[config.mk]
export PLATFORM = asap7
export DESIGN_NAME = player_motion
export DESIGN_NICKNAME = d
export VERILOG_FILES = /design/src/rtl/player_motion.sv
export SDC_FILE = /design/constraint.sdc
export NUM_CORES = 1
export LEC_CHECK = 0
export BUFFER_PORTS_ARGS = -buffer_cell BUFx2_ASAP7_75t_R
export CORE_MARGIN = 1
export CORE_UTILIZATION = 35
export CORNER = WC
export DETAILED_ROUTE_END_ITERATION = 10
export PLACE_DENSITY = 0.64
export SLEW_MARGIN = 15
export SYNTH_ARGS = -nofsm -noshare
export SYNTH_HDL_FRONTEND = slang
export SYNTH_SLANG_ARGS = --single-unit
[constraint.sdc]
# times in ps, capacitances in fF
create_clock -name clk -period 1740 [get_ports clk]
set_input_delay 87 -clock clk [delete_from_list [all_inputs] [get_ports clk]]
set_output_delay 87 -clock clk [all_outputs]
set_load 5 [all_outputs]
[src/rtl/player_motion.sv]
// Player ship position and top-level game state (idle / playing / over).
// Movement is rate-limited by a frame-tick divider and clamped to the screen.
module player_motion #(
    parameter int unsigned SCREEN_W = 640,
    parameter int unsigned SCREEN_H = 480,
    parameter int unsigned SHIP_W   = 16,
    parameter int unsigned SHIP_H   = 16,
    parameter int unsigned STEP     = 4,
    parameter int unsigned TICK_DIV = 833333,
    parameter int unsigned START_X  = 312,
    parameter int unsigned START_Y  = 440
) (
    input  logic       clk,
    input  logic       reset,
    input  logic       move_left,
    input  logic       move_right,
    input  logic       move_up,
    input  logic       move_down,
    input  logic       start_game,
    input  logic       hit,
    output logic [9:0] player_x,
    output logic [9:0] player_y,
    output logic       playing,
    output logic       game_over,
    output logic       moved
);

    localparam int unsigned CntW = (TICK_DIV > 2) ? $clog2(TICK_DIV) : 1;

    localparam logic [1:0] StIdle    = 2'd0;
    localparam logic [1:0] StPlaying = 2'd1;
    localparam logic [1:0] StOver    = 2'd2;

    localparam logic [CntW-1:0] CntLast = CntW'(TICK_DIV - 1);
    localparam logic [10:0]     StepV   = 11'(STEP);
    localparam logic [10:0]     XMax    = 11'(SCREEN_W - SHIP_W);
    localparam logic [10:0]     YMax    = 11'(SCREEN_H - SHIP_H);
    localparam logic [9:0]      StartX  = 10'(START_X);
    localparam logic [9:0]      StartY  = 10'(START_Y);

    logic [1:0]      state_q, state_d;
    logic [CntW-1:0] cnt_q, cnt_d;
    logic [9:0]      x_q, x_d;
    logic [9:0]      y_q, y_d;
    logic            playing_q, playing_d;
    logic            over_q, over_d;
    logic            moved_q, moved_d;

    logic            tick;
    logic [10:0]     x_ext, y_ext;
    logic [10:0]     x_lo, x_hi, y_lo, y_hi;
    logic [9:0]      x_mv, y_mv;

    assign tick  = (cnt_q == CntLast);
    assign x_ext = {1'b0, x_q};
    assign y_ext = {1'b0, y_q};

    // Candidate clamped positions for each axis; opposing or idle inputs hold position.
    always_comb begin
        x_lo = (x_ext >= StepV) ? (x_ext - StepV) : 11'd0;
        x_hi = ((x_ext + StepV) <= XMax) ? (x_ext + StepV) : XMax;
        y_lo = (y_ext >= StepV) ? (y_ext - StepV) : 11'd0;
        y_hi = ((y_ext + StepV) <= YMax) ? (y_ext + StepV) : YMax;

        x_mv = x_q;
        case ({move_left, move_right})
            2'b10:   x_mv = x_lo[9:0];
            2'b01:   x_mv = x_hi[9:0];
            default: x_mv = x_q;
        endcase

        y_mv = y_q;
        case ({move_up, move_down})
            2'b10:   y_mv = y_lo[9:0];
            2'b01:   y_mv = y_hi[9:0];
            default: y_mv = y_q;
        endcase
    end

    // Game FSM, tick divider and position next-state.
    always_comb begin
        state_d = state_q;
        x_d     = x_q;
        y_d     = y_q;
        moved_d = 1'b0;
        cnt_d   = tick ? '0 : (cnt_q + 1'b1);

        case (state_q)
            StIdle, StOver: begin
                if (start_game) begin
                    state_d = StPlaying;
                    x_d     = StartX;
                    y_d     = StartY;
                    // Restart the divider so the first move lands TICK_DIV cycles later.
                    cnt_d   = '0;
                end
            end
            StPlaying: begin
                if (hit) begin
                    state_d = StOver;
                end else if (tick) begin
                    x_d     = x_mv;
                    y_d     = y_mv;
                    moved_d = (x_mv != x_q) || (y_mv != y_q);
                end
            end
            default: begin
                state_d = StIdle;
                x_d     = StartX;
                y_d     = StartY;
            end
        endcase

        playing_d = (state_d == StPlaying);
        over_d    = (state_d == StOver);
    end

    // State registers with synchronous active-low reset.
    always_ff @(posedge clk) begin
        if (!reset) begin
            state_q   <= StIdle;
            cnt_q     <= '0;
            x_q       <= StartX;
            y_q       <= StartY;
            playing_q <= 1'b0;
            over_q    <= 1'b0;
            moved_q   <= 1'b0;
        end else begin
            state_q   <= state_d;
            cnt_q     <= cnt_d;
            x_q       <= x_d;
            y_q       <= y_d;
            playing_q <= playing_d;
            over_q    <= over_d;
            moved_q   <= moved_d;
        end
    end

    assign player_x  = x_q;
    assign player_y  = y_q;
    assign playing   = playing_q;
    assign game_over = over_q;
    assign moved     = moved_q;

endmodule

# Word-level counts from Yosys, hierarchy flattened
# Index checks and enable logic that the tools add are counted.
# op_classes
add_sub_neg	5
order_cmp	4
n_eq_ne	14
n_mux	20
bitwise	3
n_reduce_logical	5
# ops
cell	n
2-to-1 mux 10 bit	10
case mux 10 bit (2 select lines)	4
2-to-1 mux 20 bit	3
adder 10 x 3 -> 11 bit, second input constant	2
adder 20 x 1 -> 20 bit, second input constant	1
== test 20 bit, second input constant	1
>= comparator 10 x 3 -> 1 bit, second input constant	2
!= test 10 bit	2
subtractor 10 x 3 -> 10 bit, second input constant	2
less-or-equal comparator 11 x 10 -> 1 bit, second input constant	1
less-or-equal comparator 11 x 9 -> 1 bit, second input constant	1
== test 2 x 1 -> 1 bit, second input constant	4
== test 2 bit, second input constant	4
!= test 2 bit, second input constant	3
2-to-1 mux 2 bit	2
case mux 2 bit (2 select lines)	1
OR reduction 4 bit	1
inverter 1 bit	3
AND reduction 3 bit	1
zero test 2 bit	1
OR reduction 2 bit	1
logical OR 1 bit	1
# word_totals
regBits	45
inputBits	8
out_inout_bits	23
wordCells	58

# Longest topological paths before layout
# Gate-level depths: netlist of run 1.
# depth
ltp_word	7
depth_mapped	9
ltp_nobuf	7

# Least setup slack after synthesis of run 1
# No wires, ideal clock.
# synth_timing
path_kind	reg-to-reg
from	register cnt_q[3]
to	register cnt_q[19]
t_arrival_ps	564.0
slack_ps	1147.9
stages_incl_launch_ff	8
n_path_buf	0
synth_period_minus_slack_ps	592.1
cell_sequence	DFFHQNx1 -> OR5x1 -> OR4x1 -> OR4x1 -> OR3x1 -> OR4x1 -> XOR2x2 -> AND2x2
# synth_between
elab_chain_len	4
elab_cells_between_ends	5
cone_classes	add/sub: 1; eq/ne: 1; mux: 3
# synth_lines
element	line_no	rtl
from (decl)	42	logic [CntW-1:0] cnt_q, cnt_d;
from (signal assigned)	130	cnt_q <= cnt_d;
adder 20 x 1 -> 20 bit / == test 20 bit (equally long branches)	86, 54	
2-to-1 mux 20 bit (*)	86	cnt_d = tick ? '0 : (cnt_q + 1'b1);
2-to-1 mux 20 bit	90	if (start_game) begin
2-to-1 mux 20 bit (*)	88	case (state_q)
# Mark *: on every way between the ends. The rest lies on a longest branch, timed or not.
# A chain may end at the register's enable or synchronous reset.

# Worst setup path in the final report of run 1
# Same ends and word-level chain as after synthesis.

==> flow_summary.ini, run 1 <==
[clock_network]
htree_levels = 2
cts_buffers = 5
cts_tree = built
cts_resized = 0
postCtsSetupBuffers = 0
hold_buffers = 0
clock_path_buffers = 2
cts.sinks = 43
clockRootBuffer = BUFx4
clk_latency_ps = 83
clkTransAtPathRegs_ps = 38

[floorplanning]
top_level_ports = 31
rows = 40
die-area_um2 = 167
initial_core_util_pct = 35.5
fp.coreArea_um2 = 117
die_h_um = 12.9
die_w_um = 12.9

[logic_synthesis]
yosysUniqueCellTypes = 32
synth_top_area_cell = DFFHQNx1
ys_warn_count = 1
synth_ff_type = DFFHQNx1
seq_area_frac_synth_pct = 30.1
synth_common_cells = DFFHQNx1, INVx1, NAND2x1
synth.avg_cell_area_um2 = 0.117
syn_nets = 363
synth-seq-cells = 43
synthTopCellsByArea = DFFHQNx1, NAND2x1, AND3x1, AND2x2, INVx1
syn-cell-area_um2 = 41.7
synthCells = 355
async_flop_share_pct = 0
synth_top_area_share_pct = 30.1
synth_most_common_cell = DFFHQNx1

[critical_path]
slowest_stage = DFFHQNx1
reg2reg_from = cnt_q[3]
cp_max_fo = 6
endpoint_kind = flop
max_stage_delay_ps = 105
worstPathRequired_ps = 1807
r2r-end = cnt_q[19]
ff2ff_path_depth = 7
path_class = reg -> reg
path_cells = OR5x1 > OR4x1 > OR4x1 > OR3x1 > OR4x1 > XOR2x2 > AND2x2
worstPathArrival_ps = 681
crit_top_cell = OR4x1
critPathLaunchType = flop
setup.worst_path.start = cnt_q[3]
rrSetupSlack_ps = 1126

[grt]
gr-total-overflow = 0
grt_max_degree = 21
grt_pass1_wl_um = 1400
grt_pass1_vias = 3023
track_usage_pct = 6.33

[pwr]
leakage_nw = 574
max-vdd-ir-drop_mv = 0.619
total_power_mw = 0.0488
power.density_mw_per_mm2 = 1070

[finish]
nFillCells = 586
area.sequential_um2 = 12.5
antenna_cells = 0
area_delta_synth_final_pct = 10.0
drive_gt1_share_pct = 28.5
multi_input_area_um2 = 25.8
nets = 379

[timing]
timing.final.crit_period_ps = 614
finalSetupTns_ps = 0
tightest_slew_ps = 211
finClkSkew_ps = 6.06
rsz0062_at_grt = no
maxSlewViolCount = 0
setup_viol_count_final = 0
max_slew_margin_pct = 34.2
whs_ps = 28.5
clock.fmax_mhz = 1630
fin_crit_sh_pct = 35.3
finalHoldViolations = 0

[outcome]
outcome = completed

[route]
vias = 3272
routed_wl_um = 853
drt_iter0_markers = 97
drt_first_pass_iters = 4
vias_per_cell = 7.24
ant_nets = 0
drc_errors = 0
wl_per_cell_um = 1.89

[placement]
hpwl_um = 636
io_buffers = 30
gp_congestion = 0.507

[flow_run]
drv_cap = 0

[hold_path]
hold_path_end = playing
min-delay-start = hit
min_path_cells = 2
hold_path.class = in -> reg
[flip-flops by register name, indices dropped and copies added (netlist names)]
signal and cells:
cnt_q 20, moved 1, player_x 10, player_y 10, playing 1, state_q 1
[through the flow]
| stage | util, % | area (µm²) | instances | worst slack (ps) |
|---|---|---|---|---|
| 2_1_floorplan | - | 41.7 | 355 | 1148 |
| 3_3_place_gp | 38.1 | 44.7 | 444 | 1131 |
| 3_5_place_dp | 38.1 | 44.7 | 444 | 1127 |
| 4_1_cts | 39.1 | 45.8 | 452 | 1127 |
| 5_1_grt | 39.1 | 45.8 | 452 | 1108 |
| 6_report | 39.1 | 45.8 | 452 | 1126 |
[cell type report]
type                    count  share of cell area, %
clock buffers               8                   2.58
well taps                  80                   5.09
repair buffers             30                   4.77
inverters                  42                   4.01
flip-flops and latches     43                   27.4
multi-input cells         249                   56.2
[placed cells by master, fill, tap and decap left out, types with 2 or more instances in the layout]
master	instances
OR3x1	19
BUFx4	5
INVx1	42
OA21x2	14
AOI21x1	6
AND5x1	2
AOI22x1	2
XNOR2x2	2
AND3x1	28
OA211x2	14
AO32x1	12
XOR2x2	6
NOR3x1	2
AND2x2	24
OAI22x1	3
AND4x1	11
AOI211x1	3
OR2x2	4
BUFx4f	2
OR5x1	4
OR4x1	12
BUFx2	30
AO21x1	17
NOR2x1	11
OAI21x1	12
DFFHQNx1	43
AO221x1	4
NAND2x1	31
[critical path: cells and delay by family, from the launching register on]
family	cells	cell delay, ps
xor gates and xnor gates	1	54
DFF	1	105
and+or+nand+nor	6	438
[routing by layer]
layer / global-route usage (%) / up-vias / wire [µm]
M4: 1.64 / 18 / 71
M5: 1.09 / 0 / 12
M1: - / 1302 / -
M6: 0 / 0 / 0
M2: 15.2 / 1758 / 338
M3: 12.8 / 194 / 431
M7: 0 / - / 0
[power by group]
group          internal [mW]  switching [mW]  total (mW)
registers             0.0231        0.000408      0.0237
logic                0.00292         0.00361     0.00697
clock network         0.0102         0.00798      0.0182
total                 0.0363          0.0120      0.0488
[logic make-up after synthesis]
kind of cell	Yosys count	share of synthesized area, %
buffers and inverters	63	8.08
DFF	43	30.1
xor gates and xnor gates	8	3.08
and+or+nand+nor	149	33.0
AOI/OAI and AO/OA	92	25.7
[worst max path at each step]
| stage | to | slack, ps | depth (start not counted) |
|---|---|---|---|
| final | cnt_q[19] | 1126 | 7 |
| after global routing | cnt_q[19] | 1108 | 7 |
| after CTS | cnt_q[19] | 1127 | 7 |
| after detailed placement | cnt_q[19] | 1127 | 7 |
| after global placement | cnt_q[19] | 1131 | 7 |
| after floorplan | cnt_q[19] | 1148 | 7 |
(Power assumes the default switching activity.)
==> run 2: changes to the inputs <==
==> constraint.sdc (replaced) <==
# times in ps, capacitances in fF
create_clock -name clk -period 620 [get_ports clk]
set_input_delay 31 -clock clk [delete_from_list [all_inputs] [get_ports clk]]
set_output_delay 31 -clock clk [all_outputs]
set_load 5 [all_outputs]
==> run 2 against run 1 <==
Die area stayed put. Worst setup slack worse by 1100 ps. Flip-flop and latch count stayed put. Clock-buffer cell count is 2 lower. Largest cell class unchanged.
==> flow_summary.ini, run 2 (synthesis results as in run 1) <==
[critical_path]
reg2reg_from = cnt_q[2]
endpoint_kind = flop
max_stage_delay_ps = 103
ff2ff_path_depth = 7
crit_top_cell = OR4x1
r2r-end = cnt_q[19]
path_class = reg -> reg
rrSetupSlack_ps = 46
critPathLaunchType = flop
path_cells = OR5x1 > OR4x1 > OR4x1 > OR3x1 > OR4x1 > XOR2x2 > AND2x2
worstPathArrival_ps = 637
slowest_stage = DFFHQNx1
worstPathRequired_ps = 683
cp_max_fo = 5

[route]
wl_per_cell_um = 1.82
drc_errors = 0
routed_wl_um = 854
vias_per_cell = 7.03
ant_nets = 0
drt_first_pass_iters = 3
drt_iter0_markers = 91
vias = 3298

[placement]
gp_congestion = 0.517
place_ws_ps = 48.4
placed_cells = 458
place_area_um2 = 45.7
io_buffers = 30
hpwl_um = 655

[clock_network]
clock_path_buffers = 2
postCtsSetupBuffers = 0
cts_resized = 0
cts_tree = built
clkTransAtPathRegs_ps = 38
hold_buffers = 4
clockRootBuffer = BUFx4
htree_levels = 2
cts_buffers = 5
cts.sinks = 43
clk_latency_ps = 84

[grt]
grt_pass1_vias = 3003
gr-total-overflow = 0
grt_pass1_wl_um = 1390
track_usage_pct = 6.35
grt_max_degree = 21

[floorplanning]
rows = 40
initial_core_util_pct = 35.5
die_w_um = 12.9
top_level_ports = 31
die-area_um2 = 167
die_h_um = 12.9
fp.coreArea_um2 = 117

[flow_run]
drv_cap = 0

[finish]
nets = 397
mostFrequentLayoutCells = BUFx2, DFFHQNx1, INVx1, NAND2x1, AND3x1
area_delta_synth_final_pct = 12.1
final_common_cell = BUFx2
finalInstanceArea_um2 = 46.7
antenna_cells = 0
fin_util_pct = 39.9
drive_gt1_share_pct = 31.6
largest_register = cnt_q
final_cells = 469
largest_reg_flops = 20

[hold_path]
min_path_cells = 4
hold_path.class = in -> reg
hold_path_end = playing
min-delay-start = start_game

[timing]
timing.final.crit_period_ps = 574
timing.final.ws_setup_ps = 45.8
maxSlewViolCount = 0
clock.fmax_mhz = 1740
rsz0062_at_grt = no
setup_viol_count_final = 0
tightest_slew_ps = 204
finalHoldViolations = 0
fin_crit_sh_pct = 92.6
finalSetupTns_ps = 0
max_slew_margin_pct = 36.3
finClkSkew_ps = 5.79
whs_ps = 12.0

[pwr]
power.density_mw_per_mm2 = 2620
switching_power_mw = 0.0333
switching_share_pct = 27.2
leakage_nw = 592
p_clk_share_pct = 29.9
internal_power_mw = 0.0884
p_comb_share_pct = 16.4
total_power_mw = 0.122
p_seq_share_pct = 53.7
max-vdd-ir-drop_mv = 1.06

[outcome]
outcome = completed
## run 2: area by class of cell
| type | instances | area [µm²] |
|---|---|---|
| flip-flops and latches | 43 | 12.5 |
| clock buffers | 6 | 0.627 |
| repair buffers | 48 | 3.50 |
| fillers | 614 | 70.5 |
| inverters | 42 | 1.84 |
| clock inverters | 1 | 0.117 |
| well taps | 80 | 2.33 |
| multi-input cells | 249 | 25.8 |
## run 2: power by group through the flow
| stage | sequential (mW) | combinational (mW) | clock [mW] |
|---|---|---|---|
| after detailed placement | 0.0684 | 0.0195 | 0 |
| after global placement | 0.0684 | 0.0196 | 0 |
| final | 0.0657 | 0.0201 | 0.0366 |
| after global routing | 0.0657 | 0.0210 | 0.0394 |
| after floorplan | 0.0685 | 0.0161 | 0 |
| after CTS | 0.0657 | 0.0200 | 0.0372 |
## run 2: how the worst max path moves through the flow
| stage | from | to | slack [ps] | depth (start not counted) |
|---|---|---|---|---|
| floorplan | cnt_q[3] | cnt_q[19] | 28 | 7 |
| global placement | cnt_q[2] | cnt_q[19] | 56 | 7 |
| detailed placement | cnt_q[2] | cnt_q[19] | 48 | 7 |
| CTS | cnt_q[2] | cnt_q[19] | 46 | 7 |
| global route | cnt_q[2] | cnt_q[19] | 34 | 7 |
| finish | cnt_q[2] | cnt_q[19] | 46 | 7 |
## run 2: worst max-delay path, delay by kind of cell (launching register included)
kind          cells  cell delay, ps
xor+xnor          1              54
flops             1             103
simple gates      6             397
## run 2: per-layer routing
layer / wire (µm) / up-vias / share of wire [%] / GRT usage (%)
M7: 0 / - / 0 / 0
M6: 0 / 0 / 0 / 0
M5: 17 / 0 / 2.0 / 1.39
M4: 68 / 22 / 8.0 / 1.95
M3: 423 / 147 / 50 / 12.5
M2: 344 / 1792 / 40 / 15.1
M1: - / 1337 / - / -
